$ cat src/rtl/sram_data_controller.sv
// -----------------------------------------------------------------------------
// sram_data_controller
//
// Splits one 32-bit MEM-stage load or store into two timed 16-bit accesses to
// an external asynchronous SRAM (low half-word first, then high half-word).
// It stalls the pipeline with `freeze` while an access is in flight. A load
// result is presented with a single-cycle `ready` pulse.
//
// Ports
//   clk          rising-edge clock
//   rst          asynchronous, active-low reset
//   rd_en        load request from the MEM stage
//   wr_en        store request from the MEM stage (wins if rd_en is also high)
//   address      byte address (ALU result); BASE_ADDR maps to SRAM word 0
//   write_data   store data
//   read_data    assembled load result (held until the next load)
//   ready        one-cycle completion pulse (DONE state)
//   freeze       pipeline stall, combinational
//   sram_addr    18-bit half-word address
//   sram_dq_in   SRAM read data
//   sram_dq_out  SRAM write data
//   sram_dq_oe   data bus drive enable (the tristate is built above this block)
//   sram_we_n    write strobe, active-low
//   sram_oe_n    output enable, active-low
//   dbg_state    current FSM state, for observation only
//
// Handshake: a request (rd_en | wr_en) is accepted in the IDLE cycle where it
// is first seen. `freeze` goes high in that same cycle and stays high until the
// cycle before DONE. `ready` is high in DONE only. The pipeline advances on
// the edge that ends DONE, and the next request is looked at one cycle later
// in IDLE. No abort is possible once a request has been accepted.
// -----------------------------------------------------------------------------
module sram_data_controller #(
  parameter int WAIT_CYCLES = 2,
  parameter int BASE_ADDR   = 1024
) (
  input  logic        clk,
  input  logic        rst,
  input  logic        rd_en,
  input  logic        wr_en,
  input  logic [31:0] address,
  input  logic [31:0] write_data,
  output logic [31:0] read_data,
  output logic        ready,
  output logic        freeze,
  output logic [17:0] sram_addr,
  input  logic [15:0] sram_dq_in,
  output logic [15:0] sram_dq_out,
  output logic        sram_dq_oe,
  output logic        sram_we_n,
  output logic        sram_oe_n,
  output logic [1:0]  dbg_state
);

  // A single-cycle phase still needs a one-bit counter.
  localparam int CNT_W = (WAIT_CYCLES > 1) ? $clog2(WAIT_CYCLES) : 1;
  localparam logic [CNT_W-1:0] CNT_LAST = CNT_W'(WAIT_CYCLES - 1);
  localparam logic [31:0]      BASE_U   = 32'(BASE_ADDR);

  typedef enum logic [1:0] {
    S_IDLE = 2'd0,
    S_LOW  = 2'd1,
    S_HIGH = 2'd2,
    S_DONE = 2'd3
  } state_t;

  state_t            state_q, state_d;
  logic [CNT_W-1:0]  cnt_q, cnt_d;
  logic              op_wr_q, op_wr_d;
  logic [16:0]       word_q, word_d;
  logic [31:0]       wdata_q, wdata_d;
  logic [31:0]       read_data_q, read_data_d;

  logic              request;
  logic              cnt_last;
  logic              in_phase;
  logic [16:0]       offset_word;

  assign request  = rd_en | wr_en;
  assign cnt_last = (cnt_q == CNT_LAST);
  assign in_phase = (state_q == S_LOW) || (state_q == S_HIGH);

  // The byte offset wraps modulo 2^32. Bits [1:0] select a byte inside the
  // word and are dropped. Bits above 18 fall outside the SRAM and are dropped
  // as well, so an out-of-range address wraps silently.
  assign offset_word = 17'((address - BASE_U) >> 2);

  // State and datapath registers
  always_ff @(posedge clk or negedge rst) begin
    if (!rst) begin
      state_q     <= S_IDLE;
      cnt_q       <= '0;
      op_wr_q     <= 1'b0;
      word_q      <= '0;
      wdata_q     <= '0;
      read_data_q <= '0;
    end else begin
      state_q     <= state_d;
      cnt_q       <= cnt_d;
      op_wr_q     <= op_wr_d;
      word_q      <= word_d;
      wdata_q     <= wdata_d;
      read_data_q <= read_data_d;
    end
  end

  // Next-state logic
  always_comb begin
    state_d     = state_q;
    cnt_d       = cnt_q;
    op_wr_d     = op_wr_q;
    word_d      = word_q;
    wdata_d     = wdata_q;
    read_data_d = read_data_q;

    case (state_q)
      S_IDLE: begin
        if (request) begin
          // A write takes priority when both enables are high.
          op_wr_d = wr_en;
          word_d  = offset_word;
          wdata_d = write_data;
          cnt_d   = '0;
          state_d = S_LOW;
        end
      end

      S_LOW: begin
        if (cnt_last) begin
          // Sample the SRAM at the end of the phase, after it has had the
          // full WAIT_CYCLES of access time.
          if (!op_wr_q) begin
            read_data_d[15:0] = sram_dq_in;
          end
          cnt_d   = '0;
          state_d = S_HIGH;
        end else begin
          cnt_d = cnt_q + CNT_W'(1);
        end
      end

      S_HIGH: begin
        if (cnt_last) begin
          if (!op_wr_q) begin
            read_data_d[31:16] = sram_dq_in;
          end
          cnt_d   = '0;
          state_d = S_DONE;
        end else begin
          cnt_d = cnt_q + CNT_W'(1);
        end
      end

      S_DONE: begin
        state_d = S_IDLE;
      end

      default: begin
        state_d = S_IDLE;
      end
    endcase
  end

  // SRAM-side outputs and ready are decoded from registered state only.
  // This keeps the request inputs off every path that reaches the SRAM pins.
  always_comb begin
    sram_addr   = '0;
    sram_dq_out = '0;
    sram_dq_oe  = 1'b0;
    sram_we_n   = 1'b1;
    sram_oe_n   = 1'b1;

    if (in_phase) begin
      sram_addr = {word_q, (state_q == S_HIGH)};
      if (op_wr_q) begin
        sram_we_n   = 1'b0;
        sram_dq_oe  = 1'b1;
        sram_dq_out = (state_q == S_HIGH) ? wdata_q[31:16] : wdata_q[15:0];
      end else begin
        sram_oe_n = 1'b0;
      end
    end
  end

  assign ready     = (state_q == S_DONE);
  assign freeze    = ((state_q == S_IDLE) && request) || in_phase;
  assign read_data = read_data_q;
  assign dbg_state = state_q;

endmodule

$ cat config.mk
export PLATFORM = ihp-sg13g2
export DESIGN_NAME = sram_data_controller
export DESIGN_NICKNAME = d
export VERILOG_FILES = /design/src/rtl/sram_data_controller.sv
export SDC_FILE = /design/constraint.sdc
export NUM_CORES = 1
export LEC_CHECK = 0
export ABC_AREA = 1
export BUFFER_PORTS_ARGS = -buffer_cell sg13g2_buf_2
export CAP_MARGIN = 20
export CORE_MARGIN = 20
export CORE_UTILIZATION = 40
export CTS_CLUSTER_DIAMETER = 150
export DETAILED_ROUTE_END_ITERATION = 12
export PLACE_DENSITY = 0.75
export RECOVER_POWER = 25
export SYNTH_ARGS = -nofsm -noshare
export SYNTH_HDL_FRONTEND = slang
export SYNTH_SLANG_ARGS = --single-unit
export TNS_END_PERCENT = 10
$ cat constraint.sdc
create_clock -name clk -period 2.2 [get_ports clk]
set_input_delay 0.55 -clock clk [delete_from_list [all_inputs] [get_ports clk]]
set_output_delay 0.55 -clock clk [all_outputs]
set_load 0.02 [all_outputs]
==> run metrics, run 1 <==
reg2reg start dbg_state[1]; area fraction of the dominant cell type after synthesis 0.611; clk sinks 85; Final Max Slew Viols 0; crit end category output port; die width approximately 170 um; vias in the first global route 3319; hold path cells 2; clock slew at reported path FFs about 0.04 ns; GPL Wtd Cong roughly 0.55; Root Driver buf_4; antenna cell count 0; GR Util All Layers 0.0683; Fmax between 400 and 500 MHz; Hold Path Origin read_data[21]; # Taps 0; cts bufs inserted 17; Final ANT Viol Nets 0; clock period minus worst slack 2.02 ns; Synth area leader dfrbpq_1; Crit Path Max Fanout 8; hold_buf cts 0; Setup Crit Path Kind flop to output port; Crit path top cell by count buf_1; GR Overflow Total 0; Worst Reg-to-Reg Cells 8; final setup fails 0; # Max-Cap Violations 0; Top Ports 157; DRC Markers 0; DR iter-0 viols 126; library cells used by synthesis 25; Final nets ~640; post-route cell area 8730 um^2; Die Ht approximately 170 um; status complete, but fails checks; TritonRoute pass-1 iters 4; reg2reg setup slack 0.93 ns; setup TNS 0 ns; number of core rows 33; #FFs+latches synth 85; slowest stage delay, CP between 0.2 and 0.25 ns; initial antenna violation count 0; Slowest-stage cell, CP dfrbpq_1; final hold viol count 0; HP Class flop to flop; Syn-to-layout area delta 28.0%; largest net degree at the start of global routing 17; Commonest cells post-synth 85 x dfrbpq_1, 79 x nand2_1, 40 x mux2_1; Reg2Reg Capture Point read_data[22]; Post-DP Area 8290 um^2; worst rel slew slack 0.902; global-route wire length before repair 22100 um; Synth Net Count 448; Cell Area, Synth about 7000 um^2; top post-synthesis cells by area dfrbpq_1 61%, mux2_1 11%, nand2_1 8.4%, o21ai_1 5.2%, a21oi_1 3.1%; Via density 5.44; Die ar. about 29000 um^2; syn_area_per_cell about 19 um^2; Max clock buf depth 2; final HPWL from detailed placement 12100 um; via count 3064; TritonCTS clock tree built; average wire per standard cell 25.9 um; Worst Path Buf+Inv 5; crit path DAT about 1.5 ns; H-tree depth 4; failing checks fanout limit; Finished Core Util 0.538; buffer count from post-CTS setup fixing 0; CORE AREA 16200 um^2; Yosys warning total 1; Port Buffers 141; max-fanout violation count 1; ys flop type dfrbpq_1; WHS 0.291 ns; critical path launch point type flop; Cell Chain, Critical Path inv_2, nand2_1, inv_1, nor2_1, buf_1, buf_1, nor2b_1, buf_2; unrepaired setup endpoints after global routing no; post-synthesis cell count 364; VDD IR max between 15 and 20 mV; # resized after CTS 0; starting density of the core 0.420; Leakage 525 nW; Skew-Pair Late Insertion Delay 0.33 ns; aggregate routed wire length 14600 um; worst clock skew 0.00448 ns; crit-path leading delay family buffers and inverters; Final Cycle Share 0.918; layout cell share with drive strength beyond 1 0.302; required time of the critical path about 1.7 ns; Filler cells 904; top-count cell post-synth dfrbpq_1; worst-margin pin slew between 0.2 and 0.25 ns; Worst Hold End read_data[21]; register area share after synthesis 0.611; pwr/cell area about 740 nW/um^2
## layout make-up
class / count / area (um^2) / area share
clock buffers: 17 / 392 / 0.0449
clock inverters: 11 / 59.9 / 0.00686
inverters: 36 / 207 / 0.0237
multi-input cells: 226 / 2290 / 0.262
flip-flops and latches: 85 / 4160 / 0.477
repair buffers: 188 / 1620 / 0.186
## logic make-up (layout without fill, tap and decap cells)
family,Yosys count,in the layout,share of synthesized area
buffers and inverters,53,252,0.0535
flip-flops,85,85,0.611
AND/OR/NAND/NOR,121,121,0.141
multiplexers,40,40,0.106
AO/OA/AOI/OAI,62,62,0.0825
XOR/XNOR,3,3,0.00639
## worst reg2reg max path: cells and delay by family, from the launching register on
family | cells | stage delay (ns)
compound gates | 1 | 0.11
simple gates | 2 | 0.21
flops | 1 | 0.22
buf+inv | 5 | 0.60
## registers in the layout, indices dropped and copies added (netlist names)
signal	count
dbg_state	2
cnt_last	1
op_wr_q	1
read_data	32
word_q	17
wdata_q	32
## report_power, final
group | total, W | internal, W | switching [W]
registers | 0.00341 | 0.00315 | 0.000258
clock network | 0.000966 | 0.000563 | 0.000403
logic | 0.00211 | 0.000940 | 0.00117
## metal layers
metal | track usage | vias up | wire (um)
Metal5 | 0 | - | 0
Metal2 | 0.158 | 1397 | 7420
Metal4 | 0 | 0 | 94
Metal1 | - | 1641 | -
Metal3 | 0.119 | 26 | 7070
## cell usage in the layout, fill, tap and decap left out, types with 2 or more instances in the layout
master and count:
dfrbpq_1 85, inv_1 41, buf_1 46, a21oi_1 23, xnor2_1 2, buf_2 142, o21ai_1 39, nand3_1 3
mux2_1 40, nor2_2 2, nor2_1 13, nand2_1 79, inv_2 6, nor2b_1 16, buf_8 16
## how the worst max path moves through the flow
| stage | from | endpoint | slack [ns] | cells after the start |
|---|---|---|---|---|
| after floorplan | dbg_state[1] | sram_dq_out[10] | 0.68 | 7 |
| after global placement | dbg_state[1] | sram_dq_out[7] | 0.51 | 8 |
| after detailed placement | dbg_state[1] | sram_dq_out[14] | 0.48 | 8 |
| after CTS | dbg_state[1] | sram_dq_out[8] | 0.12 | 8 |
| after global routing | dbg_state[1] | sram_addr[1] | 0.03 | 8 |
| final | dbg_state[1] | sram_addr[1] | 0.18 | 8 |
## metrics by stage
step	setup slack, ns	cells	power [W]
after global routing	0.0312	563	0.00682
after floorplan	0.675	364	0.00471
final	0.181	563	0.00649
after CTS	0.119	563	0.00655
after global placement	0.510	535	0.00550
after detailed placement	0.481	535	0.00557
Power figures use the tool's default switching activity.
==> run 2: changes to the inputs <==
--- a/config.mk
+++ b/config.mk
@@ -12,8 +12,10 @@
 export CORE_UTILIZATION = 40
 export CTS_CLUSTER_DIAMETER = 150
 export DETAILED_ROUTE_END_ITERATION = 12
-export PLACE_DENSITY = 0.75
+export GPL_TIMING_DRIVEN = 1
+export PLACE_DENSITY = 0.77
 export RECOVER_POWER = 25
+export SETUP_SLACK_MARGIN = 0.2
 export SYNTH_ARGS = -nofsm -noshare
 export SYNTH_HDL_FRONTEND = slang
 export SYNTH_SLANG_ARGS = --single-unit
==> run 2 against run 1 <==
Effect of this change: power up 0.32%; global-route usage up 0.14 points; setup slack better by 0.10 ns; via count down 0.59%; final cell count down 0.18%; largest cell class unchanged; combinational power about the same; the flow still finishes with violations (fanout limit); highest routed layer unchanged; die area unchanged; core utilization about the same.
==> run metrics, run 2 (same netlist as run 1, synthesis figures left out) <==
GR Util All Layers 0.0697 (+0.00138); highest metal used Metal4; clk sinks 85 (unchanged); H-tree depth 4 (unchanged); critical path launch point type flop; die width 171 um (unchanged); Detail Route Metal4 WL 117 um (+24%); Final Cycle Share 0.871 (-0.0469); TritonCTS clock tree built; vias in the first global route 3354 (+1.1%); max-fanout violation count 1 (unchanged); DR iter-0 viols 98 (-22%); TritonRoute pass-1 iters 4 (unchanged); Final ANT Viol Nets 0 (unchanged); hold_buf cts 0 (unchanged); Via density 5.42 (-0.41%); crit end category output port; Setup Crit Path Kind flop to output port; status complete, but fails checks; Leakage 524 nW (-0.30%); cell-internal power 0.00467 W (+0.18%); Crit Path Max Fanout 8 (unchanged); pre-CTS setup slack 0.505 ns (+0.0243 ns); Final nets 637 (-0.16%); antenna cell count 0 (unchanged); final worst slack 0.284 ns (+0.103 ns); worst rel slew slack 0.906 (+0.00412); Net Sw Power 0.00184 W (+0.68%); # Taps 0 (unchanged); layout cell share with drive strength beyond 1 0.302 (+0.000537); final hold viol count 0 (unchanged); Skew-Pair Late Insertion Delay 0.33 ns (about the same); Syn-to-layout area delta 28.0% (about the same); GR Overflow Total 0 (unchanged); cts bufs inserted 17 (unchanged); initial antenna violation count 0 (unchanged); commonest non-fill, non-tap cell in the layout buf_2; Metal3 wire len 7760 um (+9.6%); Sw Ratio 0.283 (+0.00101); failing checks fanout limit; # Max-Cap Violations 0 (unchanged); Max clock buf depth 2 (unchanged); Routed Metal2 length 7110 um (-4.3%); final setup fails 0 (unchanged); Top Ports 157 (unchanged); DRC Markers 0 (unchanged); hold path cells 2 (unchanged); Fmax 522 MHz (+5.4%); clock slew at reported path FFs 0.03 ns (about the same); Final Max Slew Viols 0 (unchanged); pwr/cell area 746 nW/um^2 (+0.38%); total power 0.00651 W (+0.32%); Die Ht 171 um (unchanged); worst clock skew 0.00301 ns (-0.00147 ns); starting density of the core 0.420 (unchanged); Seq pwr share 0.525 (about the same); CORE AREA 16200 um^2 (unchanged); GPL Wtd Cong 0.587 (+7.5%); average wire per standard cell 26.7 um (+2.8%); clock period minus worst slack 1.92 ns (-0.103 ns); largest net degree at the start of global routing 17 (unchanged); setup TNS 0 ns (unchanged); Finished Core Util 0.538 (about the same); clock share of power 0.148 (about the same); required time of the critical path 1.65 ns (about the same); aggregate routed wire length 15000 um (+2.6%); VDD IR max 9.35 mV (-44%); via count 3046 (-0.59%); Gate power share 0.327 (+0.002); Die ar. 29100 um^2 (unchanged); crit path DAT 1.37 ns (-0.10 ns); HP Class flop to flop; final HPWL from detailed placement 12200 um (+0.84%); most frequent cells in the layout 142 x buf_2, 85 x dfrbpq_1, 80 x nand2_1, 45 x buf_1; Root Driver buf_4; unrepaired setup endpoints after global routing yes; number of core rows 33 (unchanged); global-route wire length before repair 22200 um (+0.65%); Port Buffers 141 (unchanged); Worst Reg-to-Reg Cells 7 (-1); worst-margin pin slew 0.236 ns (-0.0103 ns)
run 2: changes by cell type in the layout (fill, tap and decap cells not counted):
| cell | delta |
|---|---|
| inv_1 | -1 |
| buf_1 | -1 |
| nand2_2 | -1 |
| nand2_1 | +1 |
| inv_4 | +1 |
run 2: timing repair:
| item | CTS | global route |
|---|---|---|
| endpoints found under the setup margin | 15 | 16 |
| gates cloned | 0 | 0 |
| setup buffers | 0 | 3 |
| resized for setup | 1 | 2 |
| pin swaps | 0 | 1 |
run 2: power groups by stage:
stage / logic (W) / registers (W) / clock network, W
CTS: 0.00215 / 0.00343 / 0.000980
global placement: 0.00208 / 0.00342 / 0
finish: 0.00213 / 0.00342 / 0.000963
global route: 0.00232 / 0.00348 / 0.00104
floorplan: 0.00118 / 0.00353 / 0
detailed placement: 0.00215 / 0.00343 / 0
run 2: worst paths after layout:
kind | from | to | slack [ns]
worst max-delay path | dbg_state[1] | sram_dq_out[14] | 0.28
worst min register to register | read_data[18] | read_data[18] | 0.29
min in group asynchronous | rst | wdata_q[8] | 0.54
worst min-delay path | read_data[18] | read_data[18] | 0.29
worst max register to register | cnt_last | read_data[1] | 0.98
max in group asynchronous | rst | wdata_q[14] | 1.16
run 2: per-layer routing:
metal   GRT usage  vias up
Metal5          0        -
Metal4          0        0
Metal3      0.129       30
Metal2      0.152     1385
Metal1          -     1631
run 2: critical path: stages (launching register included):
cell and delay (ns):
dfrbpq_1 0.21, inv_2 0.05, nor2_1 0.13, buf_1 0.14
buf_1 0.18, nand2_1 0.10, a21oi_1 0.10, buf_2 0.12
run 2: stage by stage:
step,hold slack [ns],instance area [um^2],cells
2_1_floorplan,0.265,6820,364
3_3_place_gp,0.276,8260,531
3_5_place_dp,0.282,8260,531
5_1_grt,0.311,8730,562
4_1_cts,0.293,8710,559
6_report,0.291,8730,562
run 2: cell type report:
| type | count | area, um^2 |
|---|---|---|
| clock buffer | 17 | 392 |
| clock inverter | 11 | 59.9 |
| fill | 909 | 7500 |
| inverter | 36 | 212 |
| multi-input combinational | 226 | 2280 |
| sequential | 85 | 4160 |
| timing repair buffer | 187 | 1610 |
